$ cat src/rtl/pmem_rr_if.sv
// pmem_rr_if: I-cache, D-cache and cacheline-adapter signals around the memory arbiter
interface pmem_rr_if #(parameter int ADDR_W = 32, parameter int LINE_W = 256);
  logic              i_read;
  logic [ADDR_W-1:0] i_addr;
  logic              i_resp;
  logic [LINE_W-1:0] i_rdata;
  logic              d_read;
  logic              d_write;
  logic [ADDR_W-1:0] d_addr;
  logic [LINE_W-1:0] d_wdata;
  logic              d_resp;
  logic [LINE_W-1:0] d_rdata;
  logic              a_read;
  logic              a_write;
  logic [ADDR_W-1:0] a_addr;
  logic [LINE_W-1:0] a_wdata;
  logic [LINE_W-1:0] a_rdata;
  logic              a_resp;
  modport slave (
    input  i_read, i_addr, d_read, d_write, d_addr, d_wdata, a_rdata, a_resp,
    output i_resp, i_rdata, d_resp, d_rdata, a_read, a_write, a_addr, a_wdata
  );
  modport master (
    output i_read, i_addr, d_read, d_write, d_addr, d_wdata, a_rdata, a_resp,
    input  i_resp, i_rdata, d_resp, d_rdata, a_read, a_write, a_addr, a_wdata
  );
endinterface

$ cat src/rtl/pmem_rr_arbiter.sv
// pmem_rr_arbiter: round-robin arbiter sharing one cacheline adapter between I and D caches
module pmem_rr_arbiter #(parameter int ADDR_W = 32, parameter int LINE_W = 256) (
  input logic     clk,
  input logic     rst,
  pmem_rr_if.slave bus
);
  typedef enum logic [1:0] {IDLE, SERVE_I, SERVE_D, DONE} state_t;
  state_t state, next;
  logic last_d, i_req, d_req, grant_i, grant_d, serving;
  logic rd_q, wr_q;
  logic [ADDR_W-1:0] addr_q;
  logic [LINE_W-1:0] wdata_q;
  assign i_req   = bus.i_read;
  assign d_req   = bus.d_read | bus.d_write;
  assign serving = (state == SERVE_I) || (state == SERVE_D);
  // contention goes to whoever did not win last; last_d resets to 1 so I wins first
  assign grant_i = (state == IDLE) && i_req && (!d_req || last_d);
  assign grant_d = (state == IDLE) && d_req && !grant_i;
  always_ff @(posedge clk or posedge rst)
    if (rst) state <= IDLE;
    else     state <= next;
  always_comb
    next = grant_i ? SERVE_I :
           grant_d ? SERVE_D :
           (serving && bus.a_resp) ? DONE :
           (state == DONE) ? IDLE : state;
  always_ff @(posedge clk or posedge rst)
    if (rst) begin
      last_d  <= 1'b1;
      rd_q    <= 1'b0;
      wr_q    <= 1'b0;
      addr_q  <= '0;
      wdata_q <= '0;
    end else if (grant_i) begin
      last_d <= 1'b0;
      rd_q   <= 1'b1;
      wr_q   <= 1'b0;
      addr_q <= bus.i_addr;
    end else if (grant_d) begin
      // a simultaneous read+write is a write-back that must go first
      last_d  <= 1'b1;
      rd_q    <= !bus.d_write;
      wr_q    <= bus.d_write;
      addr_q  <= bus.d_addr;
      wdata_q <= bus.d_wdata;
    end else if (serving && bus.a_resp) begin
      rd_q <= 1'b0;
      wr_q <= 1'b0;
    end
  always_comb begin
    bus.i_resp  = (state == SERVE_I) && bus.a_resp;
    bus.d_resp  = (state == SERVE_D) && bus.a_resp;
    bus.a_read  = rd_q;
    bus.a_write = wr_q;
    bus.a_addr  = addr_q;
    bus.a_wdata = wdata_q;
    bus.i_rdata = bus.a_rdata;
    bus.d_rdata = bus.a_rdata;
  end
endmodule

$ cat src/flat_wrapper.sv
// flat-port wrapper written by rule: the top's interface ports become plain ports
module pmem_rr_arbiter_flat 
#(parameter int ADDR_W = 32, parameter int LINE_W = 256)
  (clk, rst, bus_i_read, bus_i_addr, bus_d_read, bus_d_write, bus_d_addr, bus_d_wdata, bus_a_rdata, bus_a_resp, bus_i_resp, bus_i_rdata, bus_d_resp, bus_d_rdata, bus_a_read, bus_a_write, bus_a_addr, bus_a_wdata);
  pmem_rr_if #(.ADDR_W(ADDR_W), .LINE_W(LINE_W)) bus_i ();
  input logic clk;
  input logic rst;
  input wire logic [$bits(bus_i.i_read)-1:0] bus_i_read;
  input wire logic [$bits(bus_i.i_addr)-1:0] bus_i_addr;
  input wire logic [$bits(bus_i.d_read)-1:0] bus_d_read;
  input wire logic [$bits(bus_i.d_write)-1:0] bus_d_write;
  input wire logic [$bits(bus_i.d_addr)-1:0] bus_d_addr;
  input wire logic [$bits(bus_i.d_wdata)-1:0] bus_d_wdata;
  input wire logic [$bits(bus_i.a_rdata)-1:0] bus_a_rdata;
  input wire logic [$bits(bus_i.a_resp)-1:0] bus_a_resp;
  output wire logic [$bits(bus_i.i_resp)-1:0] bus_i_resp;
  output wire logic [$bits(bus_i.i_rdata)-1:0] bus_i_rdata;
  output wire logic [$bits(bus_i.d_resp)-1:0] bus_d_resp;
  output wire logic [$bits(bus_i.d_rdata)-1:0] bus_d_rdata;
  output wire logic [$bits(bus_i.a_read)-1:0] bus_a_read;
  output wire logic [$bits(bus_i.a_write)-1:0] bus_a_write;
  output wire logic [$bits(bus_i.a_addr)-1:0] bus_a_addr;
  output wire logic [$bits(bus_i.a_wdata)-1:0] bus_a_wdata;
  assign bus_i.i_read = bus_i_read;
  assign bus_i.i_addr = bus_i_addr;
  assign bus_i.d_read = bus_d_read;
  assign bus_i.d_write = bus_d_write;
  assign bus_i.d_addr = bus_d_addr;
  assign bus_i.d_wdata = bus_d_wdata;
  assign bus_i.a_rdata = bus_a_rdata;
  assign bus_i.a_resp = bus_a_resp;
  assign bus_i_resp = bus_i.i_resp;
  assign bus_i_rdata = bus_i.i_rdata;
  assign bus_d_resp = bus_i.d_resp;
  assign bus_d_rdata = bus_i.d_rdata;
  assign bus_a_read = bus_i.a_read;
  assign bus_a_write = bus_i.a_write;
  assign bus_a_addr = bus_i.a_addr;
  assign bus_a_wdata = bus_i.a_wdata;
  pmem_rr_arbiter #(.ADDR_W(ADDR_W), .LINE_W(LINE_W)) u_core (.clk(clk), .rst(rst), .bus(bus_i));
endmodule
$ cat config.mk
export PLATFORM = asap7
export DESIGN_NAME = pmem_rr_arbiter_flat
export DESIGN_NICKNAME = d
export VERILOG_FILES = /design/src/rtl/pmem_rr_if.sv /design/src/rtl/pmem_rr_arbiter.sv /design/src/flat_wrapper.sv
export SDC_FILE = /design/constraint.sdc
export NUM_CORES = 1
export LEC_CHECK = 0
export BUFFER_PORTS_ARGS = -buffer_cell BUFx2_ASAP7_75t_R
export CAP_MARGIN = 5
export CORE_AREA = 2 2 45.5 45.7
export CORNER = BC
export CTS_CLUSTER_DIAMETER = 30
export DETAILED_ROUTE_END_ITERATION = 8
export DIE_AREA = 0 0 47.5 47.7
export PLACE_DENSITY_LB_ADDON = 0.25
export SYNTH_ARGS = -nofsm -noshare
export SYNTH_HDL_FRONTEND = slang
export SYNTH_SLANG_ARGS = --single-unit
$ cat constraint.sdc
# times in ps, capacitances in fF
create_clock -name clk -period 966 [get_ports clk]
set_input_delay 48.3 -clock clk [delete_from_list [all_inputs] [get_ports clk]]
set_output_delay 48.3 -clock clk [all_outputs]
set_load 1 [all_outputs]
; ---- Word level (Yosys, flattened, before mapping)
; Cells that the tools add are included.
[op_classes]
n_eq_ne = 3
muxes = 13
n_bitwise = 2
n_reduce_logical = 17
[ops]
columns = op, n
row1 = two-way mux 32 bit, 2
row2 = two-way mux 2 bit, 4
row3 = logical AND 1 bit, 7
row4 = two-way mux 1 bit, 7
row5 = "== test 2 bit, second input constant", 2
row6 = nonzero test 4 bit, 1
row7 = zero test 1 bit, 3
row8 = nonzero test 3 bit, 1
row9 = "== test 2 x 1 -> 1 bit, second input constant", 1
row10 = zero test 2 bit, 1
row11 = logical OR 1 bit, 2
row12 = AND reduction 2 bit, 1
row13 = nonzero test 2 bit, 1
row14 = NOT 1 bit, 1
row15 = bitwise OR 1 bit, 1
[totals]
reg_bits = 293
inputBits = 582
out_inout_bits = 804

; ---- Longest topological paths before layout
; Gate-level depths: netlist of the first run.
[logic_depth]
depth_word = 8
depth_mapped = 7
depth_no_buf = 3

; ---- Least setup slack after synthesis of the first run
; Ideal clock, no wire load.
[synth_timing]
kind = reg-to-reg
start = reg u_core.state[0]
end = reg u_core.wdata_q[0], in the netlist u_core.bus.a_wdata[0]
setup_ps = 15.0
t_arrival_ps = 170.5
required_ps = 951.0
slack_ps = 780.5
stages_incl_launch_ff = 8
n_path_buf = 4
synth_period_minus_slack_ps = 185.5
cell_sequence = DFFASRHQNx1 -> BUFx6f -> OA211x2 -> BUFx6f -> BUFx6f -> BUFx3 -> OA211x2 -> AOI21x1
[synth_via]
elab_chain_cells = 6
[synth_rtl]
columns = item, line_no
row1 = "start, declared", pmem_rr_arbiter.sv:8  ; state_t state, next;
row2 = "start signal, assigned", pmem_rr_arbiter.sv:21  ; else state <= next;
row3 = zero test 2 bit (*), "pmem_rr_arbiter.sv:17, pmem_rr_arbiter.sv:18"
row4 = logical AND 1 bit (2 in a row), pmem_rr_arbiter.sv:17  ; assign grant_i = (state == IDLE) && i_req && (!d_req || last_d);
row5 = zero test 1 bit, pmem_rr_arbiter.sv:18  ; assign grant_d = (state == IDLE) && d_req && !grant_i;
row6 = logical AND 1 bit, pmem_rr_arbiter.sv:18
row7 = AND reduction 2 bit (no line) (*), --
row8 = "end signal, assigned", pmem_rr_arbiter.sv:45  ; wdata_q <= bus.d_wdata;
row9 = "end, declared", pmem_rr_arbiter.sv:12  ; logic [LINE_W-1:0] wdata_q;
; Every way passes the cells marked *; elsewhere a longest branch is shown, timed or not.
; A chain may end at the register's enable or synchronous reset.

; ---- Final worst setup path of the first run
[layout_timing]
start = reg u_core.state[0]
end = reg u_core.wdata_q[80], in the netlist u_core.bus.a_wdata[80]
; Same word-level chain as after synthesis.

==> results of run 1 <==
worst max-delay path, cell delays in order, from the launching register on:
cell                     delay, ps
DFFASRHQNx1_ASAP7_75t_R         61
OA211x2_ASAP7_75t_R             54
OAI21x1_ASAP7_75t_R            100
BUFx6f_ASAP7_75t_R              42
BUFx6f_ASAP7_75t_R              38
AOI21x1_ASAP7_75t_R             25
power groups by stage:
stage	logic [uW]	clock network (uW)	registers [uW]
6_report	1080	510	969
5_1_grt	1170	539	984
4_1_cts	1110	525	971
3_5_place_dp	1040	0	981
3_3_place_gp	1040	0	983
2_1_floorplan	727	0	967
through the flow:
stage / cell area, sq um / utilization [%]
finish: 315 / 16.7
global route: 315 / 16.7
CTS: 315 / 16.7
detailed placement: 277 / 14.7
global placement: 277 / 14.7
floorplan: 266 / -
Yosys cell counts:
master                   instances  share of area, %
BUFx2_ASAP7_75t_R              587                17
INVx1_ASAP7_75t_R              552               9.5
DFFASRHQNx1_ASAP7_75t_R        293                44
AOI21x1_ASAP7_75t_R            257                12
OA211x2_ASAP7_75t_R            257                12
AND3x1_ASAP7_75t_R              35               1.2
AO221x1_ASAP7_75t_R             33               1.9
BUFx3_ASAP7_75t_R               27              0.93
BUFx4f_ASAP7_75t_R              21              0.97
BUFx6f_ASAP7_75t_R               5              0.29
OAI21x1_ASAP7_75t_R              4              0.18
OA21x2_ASAP7_75t_R               3              0.12
AND2x2_ASAP7_75t_R               2             0.069
NAND2x1_ASAP7_75t_R              2             0.069
AO32x1_ASAP7_75t_R               1             0.046
AOI22x1_ASAP7_75t_R              1             0.058
NOR2x1_ASAP7_75t_R               1             0.035
OR2x2_ASAP7_75t_R                1             0.035
TIEHIx1_ASAP7_75t_R              1             0.017
XOR2x2_ASAP7_75t_R               1             0.063
cell usage in the layout (no fill, tap or decap), drive strengths merged:
cell	synthesis	layout
INV	552	562
OR2	1	1
NOR2	1	1
CKINVDC	0	2
AOI22	1	1
XOR2	1	1
AO221	33	33
BUF	640	1042
AO32	1	1
AND2	2	2
TIEHI	1	293
DFFASRHQN	293	293
OAI21	4	4
AOI21	257	257
OA21	3	3
AND3	35	35
OA211	257	257
NAND2	2	2
final timing paths:
kind	slack [ps]	depth (start not counted)	from	end
worst max-delay path	498	5	u_core.state[0]	u_core.bus.a_wdata[80]
worst min-delay path	12	4	bus_d_wdata[204]	u_core.bus.a_wdata[204]
worst max register to register	498	5	u_core.state[0]	u_core.bus.a_wdata[80]
worst min register to register	39	1	u_core.bus.a_wdata[7]	u_core.bus.a_wdata[7]
max in group asynchronous	735	4	rst	u_core.bus.a_wdata[164]
min in group asynchronous	13	2	rst	u_core.bus.a_wdata[63]
final cells by class:
cell class / count / area [sq um] / share of cell area, %
clock buffer: 25 / 9.61 / 3.05
clock inverter: 12 / 1.57 / 0.499
inverter: 552 / 24.2 / 7.67
multi-input combinational: 598 / 69.5 / 22.0
sequential: 293 / 111 / 35.2
tap: 403 / 11.8 / 3.73
tie: 293 / 12.8 / 4.06
timing repair buffer: 1017 / 74.9 / 23.7
registers in the layout, summed over array words and instances (netlist names):
signal / flops
u_core.bus.a_wdata: 256
u_core.bus.a_write: 1
u_core.bus.a_read: 1
u_core.bus.a_addr: 32
u_core.last_d: 1
u_core.state: 2
layer usage:
layer,wire length [um],vias to the layer above,GRT usage [%]
M1,-,7079,-
M2,3910,10842,11.1
M3,3700,1324,7.93
M4,1910,884,4.81
M5,886,397,2.22
M6,495,30,2.45
M7,25,-,0.0976
logic make-up (layout without fill, tap and decap cells):
| logic type | after synthesis | count (layout) |
|---|---|---|
| xor+xnor | 1 | 1 |
| flops | 293 | 293 |
| buf+inv | 1192 | 1606 |
| compound gates | 556 | 556 |
| simple gates | 41 | 41 |
| other cells | 1 | 293 |
==> results.md, run 1 <==
- Once the floorplan was initialized, standard cells occupied 13.4% of the core.
- The type of the tightest min-delay check is in -> reg.
- The count of antenna diodes in the layout is 0.
- In the routed design, unresolved DRC markers number 0.
- Once the clock tree was built, the resizer swapped 0 gates to a different size.
- The worst hold-check slack is 12.0 ps.
- The buffers inserted during post-CTS setup optimization is 0.
- Dividing total power by cell area gives a power density of 8120 mW/mm^2.
- The final net count is 3358.
- The kind of critical path is reg -> reg.
- The clock period could shrink to around 470 ps.
- The number of optimization iterations in the first detailed-route pass is 4.
- The sequential element share of the synthesized area is 43.9%.
- Per report_power, the sequential group accounts for 37.8% of the total.
- Summing the areas of all compound-gate instances in the mapped netlist gives 26.0% of the synthesized area.
- Of all nets on the critical path, the largest fanout is 60.
- The worst setup path is captured at a register.
- The layout-stage area growth over the synthesis result is 24.6%.
- The number of library cell types mapped by synthesis is 20.
- The average footprint of a synthesized cell is 0.121 sq um.
- Setup repair after global routing left no endpoint under its margin.
- The design draws 2560 uW.
- For this design the top-level I/O count stands at 1386.
- The share of the clock period used by the worst path after layout is between 40% and 50%.
- The headroom to the max-slew limit is 12.7%.
- The final worst clock skew is 9.34 ps.
- At the pin with the least slew margin, the transition time is 280 ps.
- The remaining global-route overflow is 0.
- In this run the number of H-tree levels came out at 1.
- The area of the core is 0.00189 sq mm.
- The number of placed cells counting well taps is 2781.
- VDD sags by at most 3.44 mV.
- The synthesized netlist occupies a cell area of 253 sq um.
- The hold violation total from the final report is 0.
- The run finished with clean final reports.
- In this run the remaining antenna-violating nets after routing total 0.
- The worst slack after detailed placement is 537 ps.
- The wire length of the first global-routing pass is 14.7 mm.
- STA classifies the critical path startpoint as a register.
- Summed over all layers, the routed wires come to 10.9 mm.
- The share of final-layout standard cells stronger than drive strength 1 is 47.3%.
- Of the total synthesized cell area, the portion taken by full adders, half adders and majority gates is 0%.
- The critical path arrival is 520 ps.
- Synthesis inferred 293 register bits.
- The clock network burns 19.9% of the power.
- The pin count of the biggest net entering global routing is between 80 and 90.
- After detailed routing, the average wire length per cell comes to 3.42 um.
- The die is 47.7 um tall.
- The net switching power is ~940 uW.
- No sink is reached through more buffers than the 3 on the longest clock path.
- The total of buffers placed on input and output ports is 617.
- The chip width is 47.5 um.
- The detailed router's first-iteration violation count is 424.
- In this run, CTS created clock tree buffers numbering 21.
- The analysis attributes to cell leakage a power of ~0.16 uW.
- For this run, the number of Yosys warnings is 1.
- Across the run, the number of max-cap violations was 0.
- Global routing consumed, over all layers together, 5.47% of the routing resources.
- Cell internal power was estimated by the tool at ~1600 uW.
- The placer's final routability congestion estimate is around 0.55.
- The TritonCTS clock tree is done.
- The switching fraction of total power is 36.7%.
- After detailed routing, the number of vias per cell comes to 6.44.
- The main combinational cell family by area after synthesis is buffers and inverters.
- The share of total power dissipated in combinational logic is 42.2%.
- Based on the critical path, the design can be clocked at up to about 2100 MHz.
- The post-route setup TNS is 0 ps.
- The hold buffer count at cts is 375.
- For the worst setup path, the data required time is 1019 ps.
- The die outline area is 0.00227 sq mm.
- The detailed router placed 20556 vias in this run.
- The total count of max-transition violations in the final report is 0.
- The smallest setup slack after layout is about 500 ps.
- The number of filler instances in the final layout is 8027.
- The clock transition at the register clock pins on the worst setup and hold paths after CTS is 15 ps.
- The number of cells produced by synthesis is 2084.
- The simple-gate portion of the synthesized area is 1.42%.
- The placed wire-length estimate is about 8.4 mm.
- The clock tree root driver cell is BUFx16f_ASAP7_75t_R.
- Clock latency on the worst-skew pair, taken at its later pin, is 69 ps.
- The row count is between 150 and 200.
- The via count of the first global-routing pass is 18693.
- Setup violations remaining at the end of the flow were counted as 0.
- Once layout is complete, the cells apart from fillers number 3193.
- The fraction of synthesized cell area in xor and xnor cells is 0.0634%.
- The count of clock tree sinks is between 200 and 300.
(Power assumes the default switching activity.)
==> inputs of run 2 (changes only) <==
- CORE_AREA: 2 2 45.5 45.7 -> 2 2 45 45.2
- DIE_AREA: 0 0 47.5 47.7 -> 0 0 47 47.2
- clock period: 966 -> 400 ps (I/O delays scaled with it)
==> run 2 against run 1 <==
Critical path depth did not move; routed wire length rose by 5.5%; non-clock buffer count rose by 699; die area fell by 2.1%; sequential share of layout area fell by 4.9 points; final cell count rose by 22%; utilization rose by 3.2 points; clock skew fell by 3.7 ps; register-to-register slack got worse by 410 ps; combinational power rose to 2.7 times the previous value; critical path type unchanged; critical endpoint is now u_core.bus.a_wdata[162]; largest cell class is now buffers.
==> results.md, run 2 (synthesis results as in run 1) <==
- The total leakage power is between 0.15 and 0.2 uW.
- The power density over the cells is 17700 mW/mm^2.
- roughly 1400 I/O pins were placed.
- The count of antenna diodes in the layout is 0.
- Along the worst path, the maximum fanout reaches just over 70.
- The placed wire-length estimate is 8.81 mm.
- Once the clock tree was built, the setup fixing pass inserted 0 buffers.
- The transition time at the pin with the least slew margin is roughly 230 ps.
- The flow ran to the end, and the final reports show no timing, DRC or antenna violations.
- The via count of the first global-routing pass is ~20000.
- The worst register-to-register path has a depth of 5.
- The worst hold-check slack is 4.95 ps.
- In the routed design, unresolved DRC markers number 0.
- The worst register-to-register path begins at u_core.state[0].
- The end of the worst register-to-register path is u_core.bus.a_wdata[162].
- Global routing used 8.62% of the available M3 tracks.
- For this configuration, the core starts out at a cell density of 13.7%.
- After floorplanning, the core was sized to cover 0.00184 sq mm.
- The type of the tightest min-delay check is in -> reg.
- The number of optimization iterations in the first detailed-route pass is 4.
- In this run the most used layer during global routing was M2.
- The hold violation total from the final report is 0.
- The placer's final routability congestion estimate is 0.547.
- The die covers 0.00222 sq mm.
- The startpoint of the lowest-slack hold path is bus_d_wdata[110].
- The post-route standard cell area excluding fillers is ~370 sq um.
- The worst hold path terminates at u_core.bus.a_wdata[110].
- The total power consumption of the routed design is 6500 uW.
- STA classifies the critical path endpoint as a register.
- In the routed layout, each cell is associated on average with a via count of 6.07.
- Data arrives at the worst endpoint at 364 ps.
- The count of clock tree sinks is 293.
- Leaving out fill and tap cells, the most frequent cells in the layout are BUFx2_ASAP7_75t_R, INVx1_ASAP7_75t_R, DFFASRHQNx1_ASAP7_75t_R, TIEHIx1_ASAP7_75t_R.
- At the end of the flow the core is filled with cells to 19.9%.
- TritonCTS created 20 clock buffers.
- Of the cells placed in the final design, the portion with a size suffix greater than 1 is between 50% and 60%.
- The worst hold path cell count is 6.
- The tree is rooted in a BUFx16f_ASAP7_75t_R.
- The required time of the critical path is 452 ps.
- Setup repair after global routing left no endpoint under its margin.
- The remaining global-route overflow is 0.
- Global routing used about 11% of the available M2 tracks.
- The most common library cell in the layout ignoring fill and taps is BUFx2_ASAP7_75t_R.
- The final wirelength is 11.5 mm.
- The TritonCTS clock tree is done.
- After the last flow step, the layout net total stands at 4056.
- For flop-to-flop paths, the worst setup slack is 88 ps.
- The first global-routing pass estimated between 15 and 20 mm of wire.
- The detailed router finished its first iteration with 560 violations.
- No sink is reached through more buffers than the 3 on the longest clock path.
- Once detail routing completed, the nets flagged for antenna violations numbered 0.
- During placement, the flow inserted port buffers numbering just over 600.
- The routed layout has 23600 vias.
- Setup violations remaining at the end of the flow were counted as 0.
- The clock transition at the register clock pins on the worst setup and hold paths after CTS is between 10 and 15 ps.
- Dividing the final minimum period by the clock period gives between 70% and 80%.
- The total count of max-transition violations in the final report came to 0.
- The H-tree depth is 1.
- The peak supply drop is 6.72 mV.
- The pin count of the biggest net entering global routing is about 110.
- The area after detailed placement is 279 sq um.
- The die is 47 um wide.
- The clock arrives with 5.60 ps of skew.
- The worst path needs about 310 ps of the cycle, external delays included.
- The later pin in the worst-skew pair is clocked with a latency of around 66 ps.
- The critical path is of the reg -> reg type.
- The total global-route track usage is under 10%.
- The type of element launching the critical path is a register.
- The number of flip-flops in the largest register is 256.
- The floorplan has 159 rows.
- For this run, the top clock speed supported by timing is between 3000 and 4000 MHz.
- The worst pin sits at a relative slew slack of 28.8%.
- After detailed routing, the average wire length per cell comes to 2.97 um.
- The die boundary height is 47.2 um.
- The post-route setup TNS is 0 ps.
- The layout-stage area growth over the synthesis result is 44.8%.
- The max-capacitance violation count is 0.
- The M4 track utilization from global routing is about 5.5%.
[run 2: cell count changes in the layout (fill, tap and decap cells not counted)]
cell and delta:
BUFx8_ASAP7_75t_R +3, INVx4_ASAP7_75t_R -5, BUFx2_ASAP7_75t_R +669, INVx6_ASAP7_75t_R +1
INVx3_ASAP7_75t_R -1, INVx5_ASAP7_75t_R +1, BUFx3_ASAP7_75t_R +29, BUFx12_ASAP7_75t_R +1
CKINVDCx14_ASAP7_75t_R -1
[run 2: routing by layer]
metal	wire [um]	part of all wire, %	up-vias
M1	-	-	8474
M2	3890	34	12354
M3	4100	36	1373
M4	1950	17	927
M5	992	8.6	424
M6	557	4.8	48
M7	43	0.37	-
[run 2: worst max path at each step]
stage,from,endpoint,slack [ps],cells past startpoint
6_report,u_core.state[0],u_core.bus.a_wdata[162],88,5
5_1_grt,u_core.state[0],u_core.bus.a_wdata[174],67,5
4_1_cts,u_core.last_d,u_core.bus.a_addr[26],95,5
3_5_place_dp,u_core.state[0],u_core.bus.a_wdata[233],99,4
3_3_place_gp,u_core.state[0],u_core.bus.a_wdata[248],96,4
2_1_floorplan,rst,u_core.last_d,123,1
[run 2: worst max-delay path, cell delays in order, from the launching register on]
cell                     delay [ps]
DFFASRHQNx1_ASAP7_75t_R          60
OA211x2_ASAP7_75t_R              76
BUFx6f_ASAP7_75t_R               37
OA211x2_ASAP7_75t_R              56
BUFx2_ASAP7_75t_R                16
AOI21x1_ASAP7_75t_R               8
[run 2: power breakdown]
part	internal, uW	leakage, uW	total (uW)	switching, uW
sequential	1920	0.0360	2340	411
combinational	1480	0.142	2920	1450
clock	780	0.0110	1250	467
[run 2: layout make-up]
cell class,instances,area [sq um]
Inverter,552,24.2
Fill cell,8239,1480
Sequential cell,293,111
Multi-Input combinational cell,598,69.5
Clock buffer,28,10.3
Tie cell,293,12.8
Tap cell,398,11.6
Timing Repair Buffer,1716,126
Clock inverter,7,0.831
[run 2: stage by stage]
stage,setup WS [ps],std cells
6_report,88.2,3885
5_1_grt,67.5,3885
2_1_floorplan,123,2376
3_3_place_gp,96.3,2805
4_1_cts,95.3,3412
3_5_place_dp,98.6,2805
[run 2: repair_timing]
action,CTS,global route
endpoints found under the hold margin,387,243
gates resized for setup,0,0
hold buffers,572,473
==> inputs of run 3 (changes only) <==
- clock period: 400 -> 280 ps (I/O delays scaled with it)
==> run 3 against run 2 <==
Maximum frequency up 24%; non-clock buffer count up 89; clock power grew 39%; critical path type unchanged; critical endpoint is now u_core.bus.a_addr[26]; largest cell class unchanged.
==> results.md, run 3 (synthesis results as in run 1) <==
- The run finished with clean final reports.
- The TritonCTS buffer count is 21.
- After clock tree synthesis, the clock-pin slew on the worst setup and hold paths is 19 ps.
- The detail-routed via count per cell is 6.01.
- The kind of critical path is reg -> reg.
- The starting density of the core is 13.7%.
- CTS saw 293 sinks.
- Timing would allow up to 3970 MHz.
- The hold violation total from the final report is 0.
- The final worst clock skew is 6.97 ps.
- On the critical path, the stage with the largest delay is an instance of DFFASRHQNx1_ASAP7_75t_R.
- Final hold analysis gives a worst-case slack of between 4 and 5 ps.
- The via count of the first global-routing pass is 19744.
- The total count of max-transition violations in the final report is 0.
- The detailed router's first-iteration violation count is 541.
- The clock tree root driver cell is BUFx16f_ASAP7_75t_R.
- The pin count of the biggest net entering global routing is 62.
- Dividing total power by cell area gives a power density of around 25000 mW/mm^2.
- Detailed routing placed a total of 1.95 mm of wire on M4.
- The maximum root-to-sink buffer count is 3.
- The layout-stage area growth over the synthesis result is 47.9%.
- The post-layout minimum cycle time is 252 ps.
- The placer's final routability congestion estimate is 0.546.
- The count of buffers added on input and output ports is between 600 and 700.
- The worst-case IR drop observed on VDD is 8.94 mV.
- The library cell used most frequently in the layout, excluding fill and tap cells, is BUFx2_ASAP7_75t_R.
- For the final routed database, the setup TNS stands at 0 ps.
- In the finished design, the share of the clock period the worst path needs comes to 90.1%.
- The tool flagged a number of max-cap violations equal to 0.
- The average wire per cell in the routed design is 2.92 um.
- The total global-route track usage is 5.78%.
- The type of element launching the critical path is a register.
- The die boundary height is 47.2 um.
- Data on the critical path arrives at its endpoint at 304 ps.
- Traced cell by cell, the critical path runs through BUFx6f > OA21x2 > AO221x1 > BUFx2 > BUFx2 > BUFx2.
- The largest stage delay on the critical path is 58 ps.
- TritonCTS built the clock tree.
- For this block, wires on M2 add up to 3.92 mm.
- The most used cell along the critical path is BUFx2_ASAP7_75t_R.
- The required time of the critical path is 332 ps.
- The number of antenna diodes in the final layout is 0.
- The die outline area is 0.00222 sq mm.
- The chip width is 47 um.
- In this run the worst path has a maximum fanout of 45.
- The tightest min-delay check is of the in -> reg type.
- The count of unresolved DRC violations after routing is 0.
- The share of final-layout standard cells stronger than drive strength 1 is 58.9%.
- The post-detailed-route count of antenna-violating nets is 0.
- Setup repair after global routing left no endpoint under its margin.
- At the pin with the least slew margin, the transition time is 147 ps.
- Cells fill 20.3% of the core in the end.
- The number of optimization iterations in the first detailed-route pass is 4.
- Detailed routing placed a total of 4.16 mm of wire on M3.
- The number of top-level pins is 1386.
- Clock latency on the worst-skew pair, taken at its later pin, is 65 ps.
- Summing over every cut layer, the via total after detailed routing is 23903.
- The final net count is 4146.
- The H-tree depth is 1.
- The row count is 159.
- For this block, the routed nets add up to 11.6 mm of wire.
- The total leakage power is 0.195 uW.
- The worst setup path is captured at a register.
- The core region is 0.00184 sq mm.
- The first global-routing pass estimated between 15 and 20 mm of wire.
- The number of flip-flops in the largest register is 256.
- The remaining global-route overflow is 0.
- The placed wire-length estimate is just under 9 mm.
- The headroom to the max-slew limit is 54.0%.
- The top cell types in the final layout, fill and taps aside, are BUFx2_ASAP7_75t_R, INVx1_ASAP7_75t_R, DFFASRHQNx1_ASAP7_75t_R, TIEHIx1_ASAP7_75t_R.
- The total of endpoints with negative setup slack in the final report is 0.
==> run 3: cell types whose count changed in the layout (fill, tap and decap cells not counted), moves of 2 or more <==
cell	change
CKINVDCx6p67_ASAP7_75t_R	+2
BUFx8_ASAP7_75t_R	+2
BUFx2_ASAP7_75t_R	+81
INVx5_ASAP7_75t_R	-2
BUFx12_ASAP7_75t_R	-4
BUFx6f_ASAP7_75t_R	+12
BUFx3_ASAP7_75t_R	-2
==> run 3: final cells by class <==
cell class              count  area, sq um
fillers                  8278         1470
repair buffers           1805          134
well taps                 398         11.6
flip-flops and latches    293          111
clock buffers              29         9.93
clock inverters             7         1.34
inverters                 552         24.2
multi-input cells         598         69.5
tie cells                 293         12.8
==> run 3: worst paths after layout <==
check / from / end / slack (ps) / cells past startpoint
hold / removal: bus_d_wdata[117] / u_core.bus.a_wdata[117] / 5 / 7
min in group asynchronous: rst / u_core.bus.a_wdata[108] / 15 / 6
hold reg to reg: u_core.bus.a_wdata[77] / u_core.bus.a_wdata[77] / 39 / 1
setup / recovery: u_core.last_d / u_core.bus.a_addr[26] / 28 / 6
setup reg to reg: u_core.last_d / u_core.bus.a_addr[26] / 28 / 6
max in group asynchronous: rst / u_core.bus.a_addr[2] / 202 / 6
==> run 3: critical path: cells and delay by family, from the launching register on <==
kind,cells,cell delay (ps)
AOI/OAI and AO/OA,2,86
buffers and inverters,4,69
DFF,1,58
==> run 3: per-layer routing <==
metal  track usage [%]  vias up  share of wire [%]
M1                   -     8654                  -
M2                10.9    12518                 34
M3                8.74     1380                 36
M4                5.23      898                 17
M5                2.49      415                8.3
M6                2.78       38                4.8
M7               0.180        -               0.36
==> run 3: where the power goes <==
group	internal [uW]	total (uW)	switching (uW)
Clock	1070	1740	671
Sequential	2750	3330	578
Combinational	2210	4330	2110
==> run 3: timing repair <==
item                                    in CTS  in global routing
resized for setup                            0                  0
hold buffers                               574                549
endpoints found under the setup margin       0                  7
hold endpoints to repair                   505                177
setup buffers                                0                  3
==> run 3: metrics by stage <==
stage	total power [uW]	std cells	area (sq um)	worst slack (ps)
after floorplan	5800	2376	266	8.92
after global routing	9840	3975	374	10.8
after global placement	7060	2813	281	34.6
final	9390	3975	374	27.8
after detailed placement	7060	2813	281	31.6
after CTS	9200	3423	334	16.7
